[src/rtl/game_pkg.sv]
// Shared types and constants for the game field renderer: field geometry,
// pixel/colour widths, colour constants, fetch FSM states and buffer layout.
package game_pkg;

  localparam int FIELD_W   = 40;
  localparam int FIELD_H   = 30;
  localparam int CELL_LOG2 = 4;
  localparam int X_WIDTH   = 10;
  localparam int Y_WIDTH   = 10;
  localparam int RGB_WIDTH = 3;
  localparam int ROW_AW    = $clog2(FIELD_H);
  localparam int COL_AW    = $clog2(FIELD_W);

  localparam logic [RGB_WIDTH-1:0] EN_RGB  = 3'b111;
  localparam logic [RGB_WIDTH-1:0] DIS_RGB = 3'b000;
  localparam logic [RGB_WIDTH-1:0] NET_RGB = 3'b001;
  localparam logic [RGB_WIDTH-1:0] BG_RGB  = 3'b000;
  localparam logic [RGB_WIDTH-1:0] CUR_RGB = 3'b100;

  typedef enum logic {IDLE, REQ} fetch_state_e;

  typedef struct packed {
    logic              valid;
    logic [ROW_AW-1:0] tag;
    logic [FIELD_W-1:0] bits;
  } row_buf_t;

  // Stage-1 pixel decisions handed to the colour mux.
  typedef struct packed {
    logic valid;
    logic outside;
    logic grid;
    logic cursor;
    logic cell_on;
  } pix_s1_t;

  function automatic logic holds_row(row_buf_t b, logic [ROW_AW-1:0] r);
    return b.valid && (b.tag == r);
  endfunction

endpackage

[src/rtl/game_row_fetch.sv]
// Row fetch engine: IDLE/REQ FSM over the req/valid read port, a single
// newest-wins pending slot, and the back/front row buffers with swap in blanking.
module game_row_fetch
  import game_pkg::*;
(
  input  logic               clk,
  input  logic               rst_n,
  input  logic               line_start,
  input  logic [Y_WIDTH-1:0] next_line_y,
  input  logic               pixel_valid,
  output logic               row_rd_req,
  output logic [ROW_AW-1:0]  row_rd_addr,
  input  logic               row_rd_valid,
  input  logic [FIELD_W-1:0] row_rd_data,
  output row_buf_t           front
);

  fetch_state_e      state_q, state_d;
  logic [ROW_AW-1:0] addr_q, addr_d;
  logic              pend_valid_q, pend_valid_d;
  logic [ROW_AW-1:0] pend_row_q, pend_row_d;
  row_buf_t          back_q, back_d;
  row_buf_t          front_q, front_d;

  logic [Y_WIDTH-1:0] row_full;
  logic               row_in_field;
  logic [ROW_AW-1:0]  row_idx;
  logic               cand_valid;
  logic [ROW_AW-1:0]  cand_row;

  assign row_full     = next_line_y >> CELL_LOG2;
  assign row_in_field = row_full < Y_WIDTH'(FIELD_H);
  assign row_idx      = row_full[ROW_AW-1:0];

  // A line_start arriving together with row data supersedes the pending slot.
  assign cand_valid = line_start ? row_in_field : pend_valid_q;
  assign cand_row   = line_start ? row_idx      : pend_row_q;

  // Next-state logic: request sequencing, buffer fill and blanking-time swap.
  always_comb begin
    // NOTE: every variable gets its default first so no path leaves it unassigned (no latch).
    state_d      = state_q;
    addr_d       = addr_q;
    pend_valid_d = pend_valid_q;
    pend_row_d   = pend_row_q;
    back_d       = back_q;
    front_d      = front_q;

    case (state_q)
      IDLE: begin
        if (line_start && row_in_field &&
            !holds_row(front_q, row_idx) && !holds_row(back_q, row_idx)) begin
          state_d = REQ;
          addr_d  = row_idx;
        end
      end
      REQ: begin
        if (row_rd_valid) begin
          back_d.valid = 1'b1;
          back_d.tag   = addr_q;
          back_d.bits  = row_rd_data;
          pend_valid_d = 1'b0;
          if (cand_valid && (cand_row != addr_q) && !holds_row(front_q, cand_row)) begin
            addr_d = cand_row;
          end else begin
            state_d = IDLE;
          end
        end else if (line_start) begin
          pend_valid_d = row_in_field;
          pend_row_d   = row_idx;
        end
      end
      default: state_d = IDLE;
    endcase

    // Swap only in blanking so a visible line never changes source row.
    if (back_q.valid && !holds_row(front_q, back_q.tag) && !pixel_valid) begin
      front_d = back_q;
    end
  end

  // State and buffer registers.
  always_ff @(posedge clk or negedge rst_n) begin
    if (!rst_n) begin
      // NOTE: sequential state uses non-blocking assignments so all flops update together.
      state_q      <= IDLE;
      addr_q       <= '0;
      pend_valid_q <= 1'b0;
      pend_row_q   <= '0;
      // NOTE: only the valid flags matter after reset; the row bits are cleared as well
      // so no X can reach the colour path before the first fetch lands.
      back_q       <= '0;
      front_q      <= '0;
    end else begin
      state_q      <= state_d;
      addr_q       <= addr_d;
      pend_valid_q <= pend_valid_d;
      pend_row_q   <= pend_row_d;
      back_q       <= back_d;
      front_q      <= front_d;
    end
  end

  assign row_rd_req  = (state_q == REQ);
  assign row_rd_addr = addr_q;
  assign front       = front_q;

endmodule

[src/rtl/game_field_renderer.sv]
// Two-stage pixel pipeline mapping pixels to field cells: background, grid,
// optional blinking cursor, live/dead cell colour, plus sticky underrun flag.
// Optional cursor: define GAME_RENDERER_CURSOR_EN.
module game_field_renderer
  import game_pkg::*;
#(
  parameter int BLINK_FRAMES = 30
) (
  input  logic                 clk,
  input  logic                 rst_n,
  input  logic [X_WIDTH-1:0]   pixel_x,
  input  logic [Y_WIDTH-1:0]   pixel_y,
  input  logic                 pixel_valid,
  input  logic                 line_start,
  input  logic [Y_WIDTH-1:0]   next_line_y,
  input  logic                 frame_start,
  input  logic                 enable_net,
  output logic                 row_rd_req,
  output logic [ROW_AW-1:0]    row_rd_addr,
  input  logic                 row_rd_valid,
  input  logic [FIELD_W-1:0]   row_rd_data,
  input  logic [COL_AW-1:0]    cursor_x,
  input  logic [ROW_AW-1:0]    cursor_y,
  output logic [RGB_WIDTH-1:0] rgb,
  output logic                 rgb_valid,
  output logic                 underrun
);

  row_buf_t front;

  game_row_fetch u_fetch (
    .clk          (clk),
    .rst_n        (rst_n),
    .line_start   (line_start),
    .next_line_y  (next_line_y),
    .pixel_valid  (pixel_valid),
    .row_rd_req   (row_rd_req),
    .row_rd_addr  (row_rd_addr),
    .row_rd_valid (row_rd_valid),
    .row_rd_data  (row_rd_data),
    .front        (front)
  );

  logic [X_WIDTH-1:0]   cell_x;
  logic [Y_WIDTH-1:0]   cell_y;
  logic [CELL_LOG2-1:0] x_off, y_off;
  logic                 y_in_field, tag_match, cursor_hit;

  assign cell_x     = pixel_x >> CELL_LOG2;
  assign cell_y     = pixel_y >> CELL_LOG2;
  assign x_off      = pixel_x[CELL_LOG2-1:0];
  assign y_off      = pixel_y[CELL_LOG2-1:0];
  assign y_in_field = cell_y < Y_WIDTH'(FIELD_H);
  assign tag_match  = y_in_field && holds_row(front, cell_y[ROW_AW-1:0]);

`ifdef GAME_RENDERER_CURSOR_EN
  localparam int BW = (BLINK_FRAMES > 1) ? $clog2(BLINK_FRAMES) : 1;
  logic [BW-1:0] blink_cnt_q, blink_cnt_d;
  logic          phase_q, phase_d;

  // Blink counter: one phase toggle every BLINK_FRAMES frame_start pulses.
  always_comb begin
    blink_cnt_d = blink_cnt_q;
    phase_d     = phase_q;
    if (frame_start) begin
      if (blink_cnt_q == BW'(BLINK_FRAMES - 1)) begin
        blink_cnt_d = '0;
        phase_d     = ~phase_q;
      end else begin
        blink_cnt_d = blink_cnt_q + 1'b1;
      end
    end
  end

  // Blink state registers; cursor starts hidden.
  always_ff @(posedge clk or negedge rst_n) begin
    if (!rst_n) begin
      blink_cnt_q <= '0;
      phase_q     <= 1'b0;
    end else begin
      blink_cnt_q <= blink_cnt_d;
      phase_q     <= phase_d;
    end
  end

  assign cursor_hit = phase_q &&
                      (cell_x == X_WIDTH'(cursor_x)) && (cell_y == Y_WIDTH'(cursor_y)) &&
                      (x_off == '0 || x_off == '1 || y_off == '0 || y_off == '1);
`else
  localparam int unused_blink_frames = BLINK_FRAMES;
  logic unused_cursor;
  assign unused_cursor = ^{cursor_x, cursor_y};
  assign cursor_hit    = 1'b0;
`endif

  pix_s1_t              s1_q, s1_d;
  logic [RGB_WIDTH-1:0] rgb_q, rgb_d;
  logic                 rgb_valid_q;
  logic                 underrun_q, underrun_d;

  // Stage 1: cell decode, grid test, front-buffer bit select, underrun detect.
  always_comb begin
    s1_d.valid   = pixel_valid;
    s1_d.outside = (cell_x >= X_WIDTH'(FIELD_W)) || !y_in_field;
    s1_d.grid    = enable_net && (x_off == '0 || y_off == '0);
    s1_d.cursor  = cursor_hit;
    s1_d.cell_on = tag_match && front.bits[cell_x[COL_AW-1:0]];
    // A new underrun wins over a simultaneous frame_start clear.
    underrun_d   = (pixel_valid && y_in_field && !tag_match) || (underrun_q && !frame_start);
  end

  // Stage 2: colour priority mux; blank when the delayed pixel is inactive.
  always_comb begin
    rgb_d = '0;
    if (s1_q.valid) begin
      if (s1_q.outside)      rgb_d = BG_RGB;
      else if (s1_q.cursor)  rgb_d = CUR_RGB;
      else if (s1_q.grid)    rgb_d = NET_RGB;
      else if (s1_q.cell_on) rgb_d = EN_RGB;
      else                   rgb_d = DIS_RGB;
    end
  end

  // Pipeline and sticky-flag registers.
  always_ff @(posedge clk or negedge rst_n) begin
    if (!rst_n) begin
      s1_q        <= '0;
      rgb_q       <= '0;
      rgb_valid_q <= 1'b0;
      underrun_q  <= 1'b0;
    end else begin
      s1_q        <= s1_d;
      rgb_q       <= rgb_d;
      rgb_valid_q <= s1_q.valid;
      underrun_q  <= underrun_d;
    end
  end

  assign rgb       = rgb_q;
  assign rgb_valid = rgb_valid_q;
  assign underrun  = underrun_q;

endmodule

[config.mk]
export PLATFORM = ihp-sg13g2
export DESIGN_NAME = game_field_renderer
export DESIGN_NICKNAME = d
export VERILOG_FILES = /design/src/rtl/game_pkg.sv /design/src/rtl/game_row_fetch.sv /design/src/rtl/game_field_renderer.sv
export SDC_FILE = /design/constraint.sdc
export NUM_CORES = 1
export LEC_CHECK = 0
export BUFFER_PORTS_ARGS = -buffer_cell sg13g2_buf_2
export CAP_MARGIN = 20
export CORE_ASPECT_RATIO = 1.1
export CORE_MARGIN = 20
export CORE_UTILIZATION = 50
export DETAILED_ROUTE_END_ITERATION = 6
export PLACE_DENSITY_LB_ADDON = 0.12
export SLEW_MARGIN = 20
export SYNTH_ARGS = -nofsm -noshare
export SYNTH_HDL_FRONTEND = slang
export SYNTH_SLANG_ARGS = --single-unit
[constraint.sdc]
create_clock -name clk -period 1.3 [get_ports clk]
set_input_delay 0.26 -clock clk [delete_from_list [all_inputs] [get_ports clk]]
set_output_delay 0.26 -clock clk [all_outputs]
set_load 0.01 [all_outputs]
# ---- Word level (Yosys, flattened, before mapping)
# Cells that the tools add are included.
dict set report word_totals {
  regBits 113
  output_inout_bits 11
  word_cells 83
}
dict set report classes {
  magnitude_cmp 4
  eq_ne 9
  muxes 17
  n_bitwise 2
  n_reduce_logical 34
}
# cell count
set op_table {}
lappend op_table {{$eq A5 B5 Y1} 5}
lappend op_table {{$mux W5} 4}
lappend op_table {{$logic_and A1 B1 Y1} 18}
lappend op_table {{$lt A6 B5 Y1 const B} 2}
lappend op_table {{$mux W3} 4}
lappend op_table {{$pmux W5 S2} 1}
lappend op_table {{$logic_not A1 Y1} 8}
lappend op_table {{$logic_not A4 Y1} 2}
lappend op_table {{$lt A6 B7 Y1 const B} 1}
lappend op_table {{$bmux W1 S6} 1}
lappend op_table {{$ge A6 B6 Y1 const B} 1}
lappend op_table {{$mux W1} 6}
lappend op_table {{$ne A5 B5 Y1} 1}
lappend op_table {{$ne A2 B2 Y1 const B} 2}
lappend op_table {{$reduce_and A2 Y1} 2}
lappend op_table {{$logic_or A1 B1 Y1} 3}
lappend op_table {{$reduce_and A3 Y1} 1}
lappend op_table {{$ne A2 B1 Y1 const B} 1}
lappend op_table {{$not A1 Y1} 2}
lappend op_table {{$pmux W1 S2} 1}

# ---- Longest topological paths before layout
# Gate-level depths: netlist of run 1.
dict set report depth {
  word_depth 8
  mapped_depth 8
}

# ---- Modules after synthesis
# Synthesis of run 1 repeated with hierarchy kept, for this count alone.
dict set report hier_totals {
  cells_unflattened 349
  hier_area_um2 9200.8
}
# module instances cells_per_inst area_per_inst_um2 seq_area_each_um2
set by_module_without_submodules {}
lappend by_module_without_submodules {game_row_fetch 1 283 7881.8 5094.8}
lappend by_module_without_submodules {game_field_renderer 1 66 1319.1 391.9}

# ---- Least setup slack after synthesis of run 1
# Ideal clock, no wire load.
dict set report synth_path {
  path_kind {input-to-reg}
  startpoint {input line_start}
  endpoint {register u_fetch.addr_q[0] (netlist: u_fetch.row_rd_addr[0])}
  setup_ps 122
  t_arrival_ps 1174
  t_required_ps 1178
  path_slack_ps 4
  cell_stages 7
  path_cell_list {buf_16 > mux2_2 > xor2_1 > nor4_2 > a21oi_2 > a21oi_2 > mux2_1}
}
dict set report synth_via {
  elab_chain_len 7
  elab_cells_between_ends 17
}
# element line_no
set synth_rtl {}
lappend synth_rtl {{start, declared} game_field_renderer.sv:14} ;# input logic line_start,
lappend synth_rtl {{$mux W5} n/a}
lappend synth_rtl {{$eq A5 B5 Y1} game_pkg.sv:38} ;# return b.valid && (b.tag == r);
lappend synth_rtl {{$logic_and A1 B1 Y1} game_pkg.sv:38}
lappend synth_rtl {{$logic_not A1 Y1} game_row_fetch.sv:63} ;# if (cand_valid && (cand_row != addr_q) && !holds_row(front_q, cand_row)) begin
lappend synth_rtl {{$logic_and A1 B1 Y1} game_row_fetch.sv:63}
lappend synth_rtl {{$ne A2 B2 Y1 (no source line)} n/a}
lappend synth_rtl {{$reduce_and A3 Y1 (no source line)} n/a}
lappend synth_rtl {{end signal, assigned} game_row_fetch.sv:96} ;# addr_q <= addr_d;
lappend synth_rtl {{end, declared} game_row_fetch.sv:19} ;# logic [ROW_AW-1:0] addr_q, addr_d;
# Several ways; a longest one is shown, not always the timed one. The select of a mux whose other input is x is not followed.
# A chain may end at the register's enable or synchronous reset.

# ---- Final worst setup path of run 1
dict set report layout_path {
  startpoint {register u_fetch.back_q[41] in the netlist's numbering}
  endpoint {register u_fetch.front_q, in the netlist u_fetch.front[40]}
}
dict set report layout_via {
  elab_chain_len 5
}
# element line_no
set layout_rtl {}
lappend layout_rtl {{start, declared} game_row_fetch.sv:22} ;# row_buf_t back_q, back_d;
lappend layout_rtl {{start signal, assigned} game_row_fetch.sv:99} ;# back_q <= back_d;
lappend layout_rtl {{$eq A5 B5 Y1} game_pkg.sv:38}
lappend layout_rtl {{$logic_and A1 B1 Y1} game_pkg.sv:38}
lappend layout_rtl {{$logic_not A1 Y1} game_row_fetch.sv:77} ;# if (back_q.valid && !holds_row(front_q, back_q.tag) && !pixel_valid) begin
lappend layout_rtl {{$logic_and A1 B1 Y1 (2 in series)} game_row_fetch.sv:77}
lappend layout_rtl {{end signal, assigned} game_row_fetch.sv:100} ;# front_q <= front_d;
lappend layout_rtl {{end, declared} game_row_fetch.sv:23} ;# row_buf_t front_q, front_d;
# No other way between the ends.

==> results.tsv, run 1 <==
metric	value	unit
postSynthAreaPerCell	26.9	um^2
yosysMostFrequentCell	dfrbpq_1	
drt_iter0_drc	142	
violations	fanout limit	
place.gp.congestion	0.523	
vias	3014	
port_buffers	83	
vdd_drop_max	0.0133	V
place_inst	475	
synth-main-ff-cell	dfrbpq_1	
synth_common_cells	dfrbpq_1 (112), mux2_1 (105), xor2_1 (25)	
rsz0062_at_grt	no	
crit_arrival	1.41	ns
layout_worst_path_cycle_share	0.952	
rows	37	
p_leak	540	nW
yosys.area.top_type_share	0.582	
die_x	171	um
core-area	0.0183	mm^2
gr-total-overflow	0	
ys_seq_elements	112	
tightest_slew	0.241	ns
crit_buf_inv	2	
cts_sinks	112	
fin_hold_ws	0.0683	ns
setup_viol	0	
max_slew_margin	0.904	
hpwl	12.0	mm
slew_viol_final	0	
post_cts.repair.setup_buffers	0	
wirelength	15.1	mm
ant_nets	0	
ctsLongestPathBuffers	2	
ys_seq_area_frac	0.582	
placed_cell_area	0.0104	mm^2
grt_pass1_vias	3430	
path_class	reg2reg	
dieHeight	184	um
nNetsFinal	582	
finalHoldViolCount	0	
ys_top_cells_by_area	dfrbpq_1 (58%), mux2_1 (20%), mux4_1 (4.4%)	
critPathMaxStageDelay	0.22	ns
cap_violations	0	
start_util	0.517	
crit_chain	xor2_1 -> nor4_2 -> nand3_1 -> nand3b_1 -> buf_8 -> buf_2 -> mux2_1	
drive_above_1_share	0.260	
status	complete, but fails checks	
fmax	0.808	GHz
taps	0	
yosysWarningCount	1	
clk_pin_slew	0.03	ns
remaining_drc_errors	0	
avgViaCountPerCell	6.13	
crit_family	simple AND/OR/NAND/NOR gates	
synth_nets	439	
cp.required	1.47	ns
cts_buffers	17	
synth_top_area_cell	dfrbpq_1	
fin_tns_setup	0	ns
synth_cell_types	28	
finalCriticalPeriod	1.24	ns
grt_max_degree	17	
diodes	0	
cp-start-kind	flop	
firstDrtPassIters	4	
final_area	0.0111	mm^2
grt_usage	0.0682	
syn_inst	351	
die-area	0.0315	mm^2
synth_area	0.00943	mm^2
final_cells	492	
hold_class	in2reg	
antenna_found_initial	0	
tritoncts	done	
crit_path_top_delay_cell	dfrbpq_1	
post_drt_wl_per_cell	30.6	um
clock_latency	0.30	ns
critPathMaxFanout	6	
grt_pass1_wl	23.6	mm
cts_htree_levels	4	
fin_util	0.610	
skew	0.00936	ns
powerDensity	1170	mW/mm^2
syn_to_final_growth	18.0	%
ios	99	
drv_fanout	1	
clockRootBuffer	buf_8	
end_kind	flop	
==> state kept, by name, summed over array words and instances (netlist names) <==
signal,count
s1_q,4
underrun,1
rgb_valid,1
u_fetch.row_rd_addr,5
u_fetch.pend_row_q,5
u_fetch.back_q,46
u_fetch.pend_valid_q,1
u_fetch.row_rd_req,1
u_fetch.front,46
rgb,2
==> where the power goes <==
part,internal (mW),switching [mW]
clock,1.84,0.916
sequential,6.85,0.685
combinational,1.83,0.901
total,10.5,2.50
==> cells in the final DEF (no fill, tap or decap), drive strengths merged <==
cell type and n:
buf 167, dfrbpq 112, mux2 111, xor2 25, mux4 11, nor4 8, nand2b 7, a21oi 7
o21ai 6, inv 5, xnor2 5, nand2 5, nor2b 4, and3 4, nand3b 4, nand3 3
nand4 2, nor2 2, and2 2, nor3 2
==> cell type report <==
| type | instances | area, um^2 |
|---|---|---|
| Sequential cell | 112 | 5490 |
| Inverter | 5 | 27.2 |
| Timing Repair Buffer | 150 | 1400 |
| Multi-Input combinational cell | 208 | 3470 |
| Clock buffer | 17 | 749 |
| Fill cell | 861 | 7130 |
==> path summary, 6_finish.rpt <==
kind | from | end | cells past startpoint | slack, ns
worst max-delay path | u_fetch.back_q[41] | u_fetch.front[40] | 7 | 0.06
worst min-delay path | pixel_valid | s1_q[4] | 1 | 0.07
worst max register to register | u_fetch.back_q[41] | u_fetch.front[40] | 7 | 0.06
worst min register to register | s1_q[4] | rgb_valid | 0 | 0.21
max in group asynchronous | rst_n | u_fetch.pend_valid_q | 3 | 0.66
min in group asynchronous | rst_n | u_fetch.back_q[7] | 1 | 0.24
==> through the flow <==
stage                     setup slack (ns)  power, mW
after floorplan                    0.00427       9.58
after global placement              -0.126       10.2
after detailed placement            -0.165       10.3
after CTS                          -0.0110       13.1
after global routing               0.00125       13.6
final                               0.0620       13.0
==> per-layer routing <==
layer   wire (um)  GRT usage
Metal4        153          0
Metal5          0          0
Metal2       8050      0.169
Metal3       6850      0.110
==> repair_timing <==
| action | CTS | global route |
|---|---|---|
| gates resized for setup | 0 | 4 |
| endpoints found under the setup margin | 3 | 25 |
| hold buffers | 0 | 0 |
| pin swaps | 0 | 1 |
==> worst reg2reg max path: cells and delay by family, from the launching register on <==
kind          cells  stage delay, ns
xor+xnor          1            0.13
buf+inv           2            0.23
flops             1            0.22
mux               1            0.18
simple gates      3            0.37
==> cell families after synthesis <==
| group | Yosys count | share of synthesized area |
|---|---|---|
| muxes | 122 | 0.259 |
| buffers and inverters | 31 | 0.0517 |
| DFF | 112 | 0.582 |
| xor gates and xnor gates | 30 | 0.0462 |
| AOI/OAI and AO/OA | 13 | 0.0137 |
| and+or+nand+nor | 43 | 0.0477 |
Note: power is estimated with default switching activity, not from simulation.
==> run 2: changes to the inputs <==
--- a/config.mk
+++ b/config.mk
@@ -5,14 +5,13 @@
 export SDC_FILE = /design/constraint.sdc
 export NUM_CORES = 1
 export LEC_CHECK = 0
-export BUFFER_PORTS_ARGS = -buffer_cell sg13g2_buf_2
+export BUFFER_PORTS_ARGS = -buffer_cell sg13g2_buf_1
 export CAP_MARGIN = 20
 export CORE_ASPECT_RATIO = 1.1
 export CORE_MARGIN = 20
-export CORE_UTILIZATION = 50
+export CORE_UTILIZATION = 30
 export DETAILED_ROUTE_END_ITERATION = 6
 export PLACE_DENSITY_LB_ADDON = 0.12
-export SLEW_MARGIN = 20
 export SYNTH_ARGS = -nofsm -noshare
 export SYNTH_HDL_FRONTEND = slang
 export SYNTH_SLANG_ARGS = --single-unit
==> results.tsv, run 2 (synthesis results as in run 1) <==
metric	value	unit
status	complete, but fails checks	
violations	fanout limit	
firstDrtPassIters	4	
r2r_start	u_fetch.front[41]	
start_util	0.309	
finalCriticalPeriod	1.22	ns
end_kind	flop	
diodes	0	
fmax	0.818	GHz
antenna_found_initial	0	
ios	99	
path_class	reg2reg	
vias	2996	
clock_latency	0.30	ns
finalHoldViolCount	0	
worstSetupStartpoint	u_fetch.front[41]	
cts_buffers	17	
setup_viol	0	
skew	0.00411	ns
fin_hold_ws	0.0783	ns
intPower	10.5	mW
final_cells	499	
crit_arrival	1.41	ns
clockRootBuffer	buf_8	
ant_nets	0	
switchingPower	2.49	mW
mostFrequentLayoutCells	buf_1 (127), dfrbpq_1 (107), mux2_1 (105)	
cap_violations	0	
core-area	0.0306	mm^2
avgViaCountPerCell	6.00	
power_frac_comb	0.208	
grt_pass1_wl	25.5	mm
final_common_cell	buf_1	
slew_viol_final	0	
taps	0	
die-area	0.0472	mm^2
cp-start-kind	flop	
ctsLongestPathBuffers	2	
clk_pin_slew	0.03	ns
layout_worst_path_cycle_share	0.941	
hpwl	13.2	mm
rows	48	
cts_htree_levels	4	
crit_path_top_delay_cell	dfrbpq_2	
max_slew_margin	0.910	
drv_fanout	1	
grt_max_degree	17	
tritoncts	done	
port_buffers	83	
tightest_slew	0.226	ns
die_x	209	um
grt_pass1_vias	3486	
post_drt_wl_per_cell	33.2	um
nNetsFinal	589	
fin_tns_setup	0	ns
gr-total-overflow	0	
wirelength	16.6	mm
dieHeight	226	um
cp.required	1.48	ns
hold_class	in2reg	
vdd_drop_max	0.00696	V
cts_hold_buf	0	
cts_sinks	112	
drive_above_1_share	0.128	
grt_usage	0.0493	
p_leak	1300	nW
rsz0062_at_grt	no	
power.total	13.0	mW
drt_iter0_drc	73	
place.gp.congestion	0.541	
switching_share	0.191	
critPathMaxFanout	8	
pwr-share-seq	0.579	
remaining_drc_errors	0	
hp-start	pixel_valid	
crit_buf_inv	2	
crit_chain	xor2_1 -> nor4_2 -> nand3_1 -> nand3b_1 -> buf_8 -> buf_4 -> mux2_1	
place_inst	479	
syn_to_final_growth	18.4	%
crit_family	simple AND/OR/NAND/NOR gates	
powerDensity	1170	mW/mm^2
pwr-share-clk	0.213	
critPathMaxStageDelay	0.21	ns
## run 2: cell count changes in the layout (fill, tap and decap cells not counted)
cell | before | now
buf_1 | 51 | 127
dfrbpq_1 | 112 | 107
buf_8 | 9 | 14
buf_4 | 3 | 8
buf_2 | 88 | 9
dfrbpq_2 | 0 | 5
## run 2: final cells by class
class,instances,area [um^2]
fill,1857,19400
inverter,5,27.2
clock buffer,17,749
timing repair buffer,157,1430
multi-input combinational,208,3470
sequential,112,5500
## run 2: through the flow
step	area, um^2	utilization	setup WS (ns)
after floorplan	9430	-	0.00427
after global placement	10400	0.339	-0.183
after detailed placement	10400	0.339	-0.213
after CTS	11100	0.364	0.0217
after global routing	11200	0.365	0.00140
final	11200	0.365	0.0773
## run 2: worst paths after layout
check / end / slack (ns) / cells after the start
setup / recovery: u_fetch.front[28] / 0.08 / 7
hold / removal: s1_q[4] / 0.08 / 1
setup reg to reg: u_fetch.front[28] / 0.08 / 7
hold reg to reg: rgb_valid / 0.21 / 0
max in group asynchronous: u_fetch.back_q[38] / 0.67 / 3
min in group asynchronous: u_fetch.back_q[25] / 0.29 / 1
## run 2: what timing repair did
item | 4_1_cts | 5_1_grt
pin swaps | 0 | 1
endpoints found under the setup margin | 13 | 26
setup buffers | 0 | 3
gates resized for setup | 3 | 5
## run 2: power groups by stage
stage               clock network (mW)  logic, mW  registers [mW]
global placement                     0       2.70            7.62
detailed placement                   0       2.70            7.63
floorplan                            0       2.27            7.30
global route                      2.96       2.98            7.72
CTS                               2.86       2.72            7.60
finish                            2.77       2.71            7.54
## run 2: layer usage
| layer | vias to the layer above | global-route usage | part of all wire | wire [um] |
|---|---|---|---|---|
| Metal1 | 1651 | - | - | - |
| Metal2 | 1341 | 0.121 | 0.54 | 9030 |
| Metal3 | 4 | 0.0804 | 0.45 | 7530 |
| Metal4 | 0 | 0 | 0.00054 | 9 |
| Metal5 | - | 0 | 0 | 0 |
==> run 3: changes to the inputs <==
--- a/config.mk
+++ b/config.mk
@@ -5,12 +5,12 @@
 export SDC_FILE = /design/constraint.sdc
 export NUM_CORES = 1
 export LEC_CHECK = 0
-export BUFFER_PORTS_ARGS = -buffer_cell sg13g2_buf_1
 export CAP_MARGIN = 20
 export CORE_ASPECT_RATIO = 1.1
 export CORE_MARGIN = 20
 export CORE_UTILIZATION = 30
 export DETAILED_ROUTE_END_ITERATION = 6
+export DONT_BUFFER_PORTS = 1
 export PLACE_DENSITY_LB_ADDON = 0.12
 export SYNTH_ARGS = -nofsm -noshare
 export SYNTH_HDL_FRONTEND = slang
==> results.tsv, run 3 (synthesis results as in run 1) <==
metric	value	unit
pwr-share-clk	0.218	
hpwl	11.6	mm
status	complete, but fails checks	
firstDrtPassIters	4	
gr-total-overflow	0	
dieHeight	226	um
drv_fanout	1	
grt_pass1_vias	2964	
drt_iter0_drc	69	
remaining_drc_errors	0	
cp-start-kind	flop	
fin_hold_ws	0.0528	ns
ant_nets	0	
cp.required	1.48	ns
end_kind	flop	
diodes	0	
crit_arrival	1.42	ns
die_x	209	um
power_frac_comb	0.198	
finalHoldViolCount	0	
clk_pin_slew	0.03	ns
place_inst	357	
cap_violations	0	
switching_share	0.185	
ctsLongestPathBuffers	2	
num-fill-cells	1861	
pwr-share-seq	0.584	
post_drt_wl_per_cell	40.9	um
core-area	0.0306	mm^2
slew_viol_final	0	
clock_latency	0.31	ns
path_class	reg2reg	
layout_worst_path_cycle_share	0.955	
nNetsFinal	466	
tightest_slew	0.238	ns
taps	0	
port_buffers	0	
antenna_found_initial	0	
cts_sinks	112	
max_slew_margin	0.905	
vias	2556	
final_cells	376	
drive_above_1_share	0.112	
final_common_cell	dfrbpq_1	
wirelength	15.4	mm
hold_class	in2reg	
fin_util	0.332	
start_util	0.309	
critPathMaxFanout	8	
grt_pass1_wl	22.8	mm
seq_area	0.00549	mm^2
syn_to_final_growth	7.62	%
intPower	10.4	mW
skew	0.0202	ns
grt_max_degree	113	
powerDensity	1260	mW/mm^2
fmax	0.805	GHz
pre_cts_ws	-0.0562	ns
die-area	0.0472	mm^2
setup_slack	0.0582	ns
ios	99	
switchingPower	2.38	mW
mostFrequentLayoutCells	dfrbpq_1 (111), mux2_1 (105), xor2_1 (25)	
rows	48	
tritoncts	done	
p_leak	1360	nW
grt_usage	0.0457	
avgViaCountPerCell	6.80	
multi_input_area	0.00346	mm^2
vdd_drop_max	0.00757	V
setup_viol	0	
violations	fanout limit	
cts_htree_levels	4	
place.gp.congestion	0.534	
cts_buffers	17	
clockRootBuffer	buf_8	
finalCriticalPeriod	1.24	ns
==> run 3: metal layers <==
| layer | global-route usage | vias up | routed length [um] | share of wire |
|---|---|---|---|---|
| Metal5 | 0 | - | 0 | 0 |
| Metal4 | 0 | 0 | 19 | 0.0012 |
| Metal3 | 0.0759 | 6 | 7160 | 0.47 |
| Metal2 | 0.111 | 1153 | 8210 | 0.53 |
| Metal1 | - | 1397 | - | - |
==> run 3: power groups by stage <==
stage | combinational [mW] | sequential [mW] | clock (mW)
floorplan | 2.27 | 7.30 | 0
global placement | 2.54 | 7.57 | 0
detailed placement | 2.56 | 7.56 | 0
CTS | 2.55 | 7.54 | 2.86
global route | 2.80 | 7.67 | 3.00
finish | 2.55 | 7.49 | 2.79
==> run 3: worst paths after layout <==
path / from / endpoint / slack, ns / depth (start not counted)
min reg2reg: s1_q[4] / rgb_valid / 0.20 / 0
min: enable_net / s1_q[2] / 0.05 / 2
max reg2reg: u_fetch.back_q[44] / u_fetch.front[4] / 0.06 / 8
min in group asynchronous: rst_n / u_fetch.back_q[29] / 0.06 / 0
max in group asynchronous: rst_n / u_fetch.row_rd_addr[0] / 1.14 / 0
max: u_fetch.back_q[44] / u_fetch.front[4] / 0.06 / 8
==> run 3: final cells by class <==
type	count	share of cell area
Inverter	5	0.00268
Multi-Input combinational cell	208	0.341
Clock buffer	17	0.0738
Sequential cell	112	0.541
Timing Repair Buffer	34	0.0422
==> run 3: stage by stage <==
step                      cell area (um^2)  total power, mW  TNS (ns)
after global routing                 10200             13.5  -0.00403
after global placement                9360             10.1    -0.273
after floorplan                       9430             9.58         0
after detailed placement              9360             10.1    -0.267
final                                10200             12.8         0
after CTS                            10100             13.0         0
==> run 3: repair_timing <==
action	in CTS	in global routing
endpoints found under the hold margin	1	0
setup endpoints to repair	0	13
hold buffers	1	0
gates resized for setup	0	2
setup buffers	0	1
==> run 3: critical path: stages, from the launching register on <==
cell	delay [ns]
dfrbpq_1	0.21
xor2_1	0.12
nor4_1	0.17
nand3_1	0.13
nand3b_1	0.09
buf_8	0.09
buf_16	0.08
buf_8	0.08
mux2_1	0.15
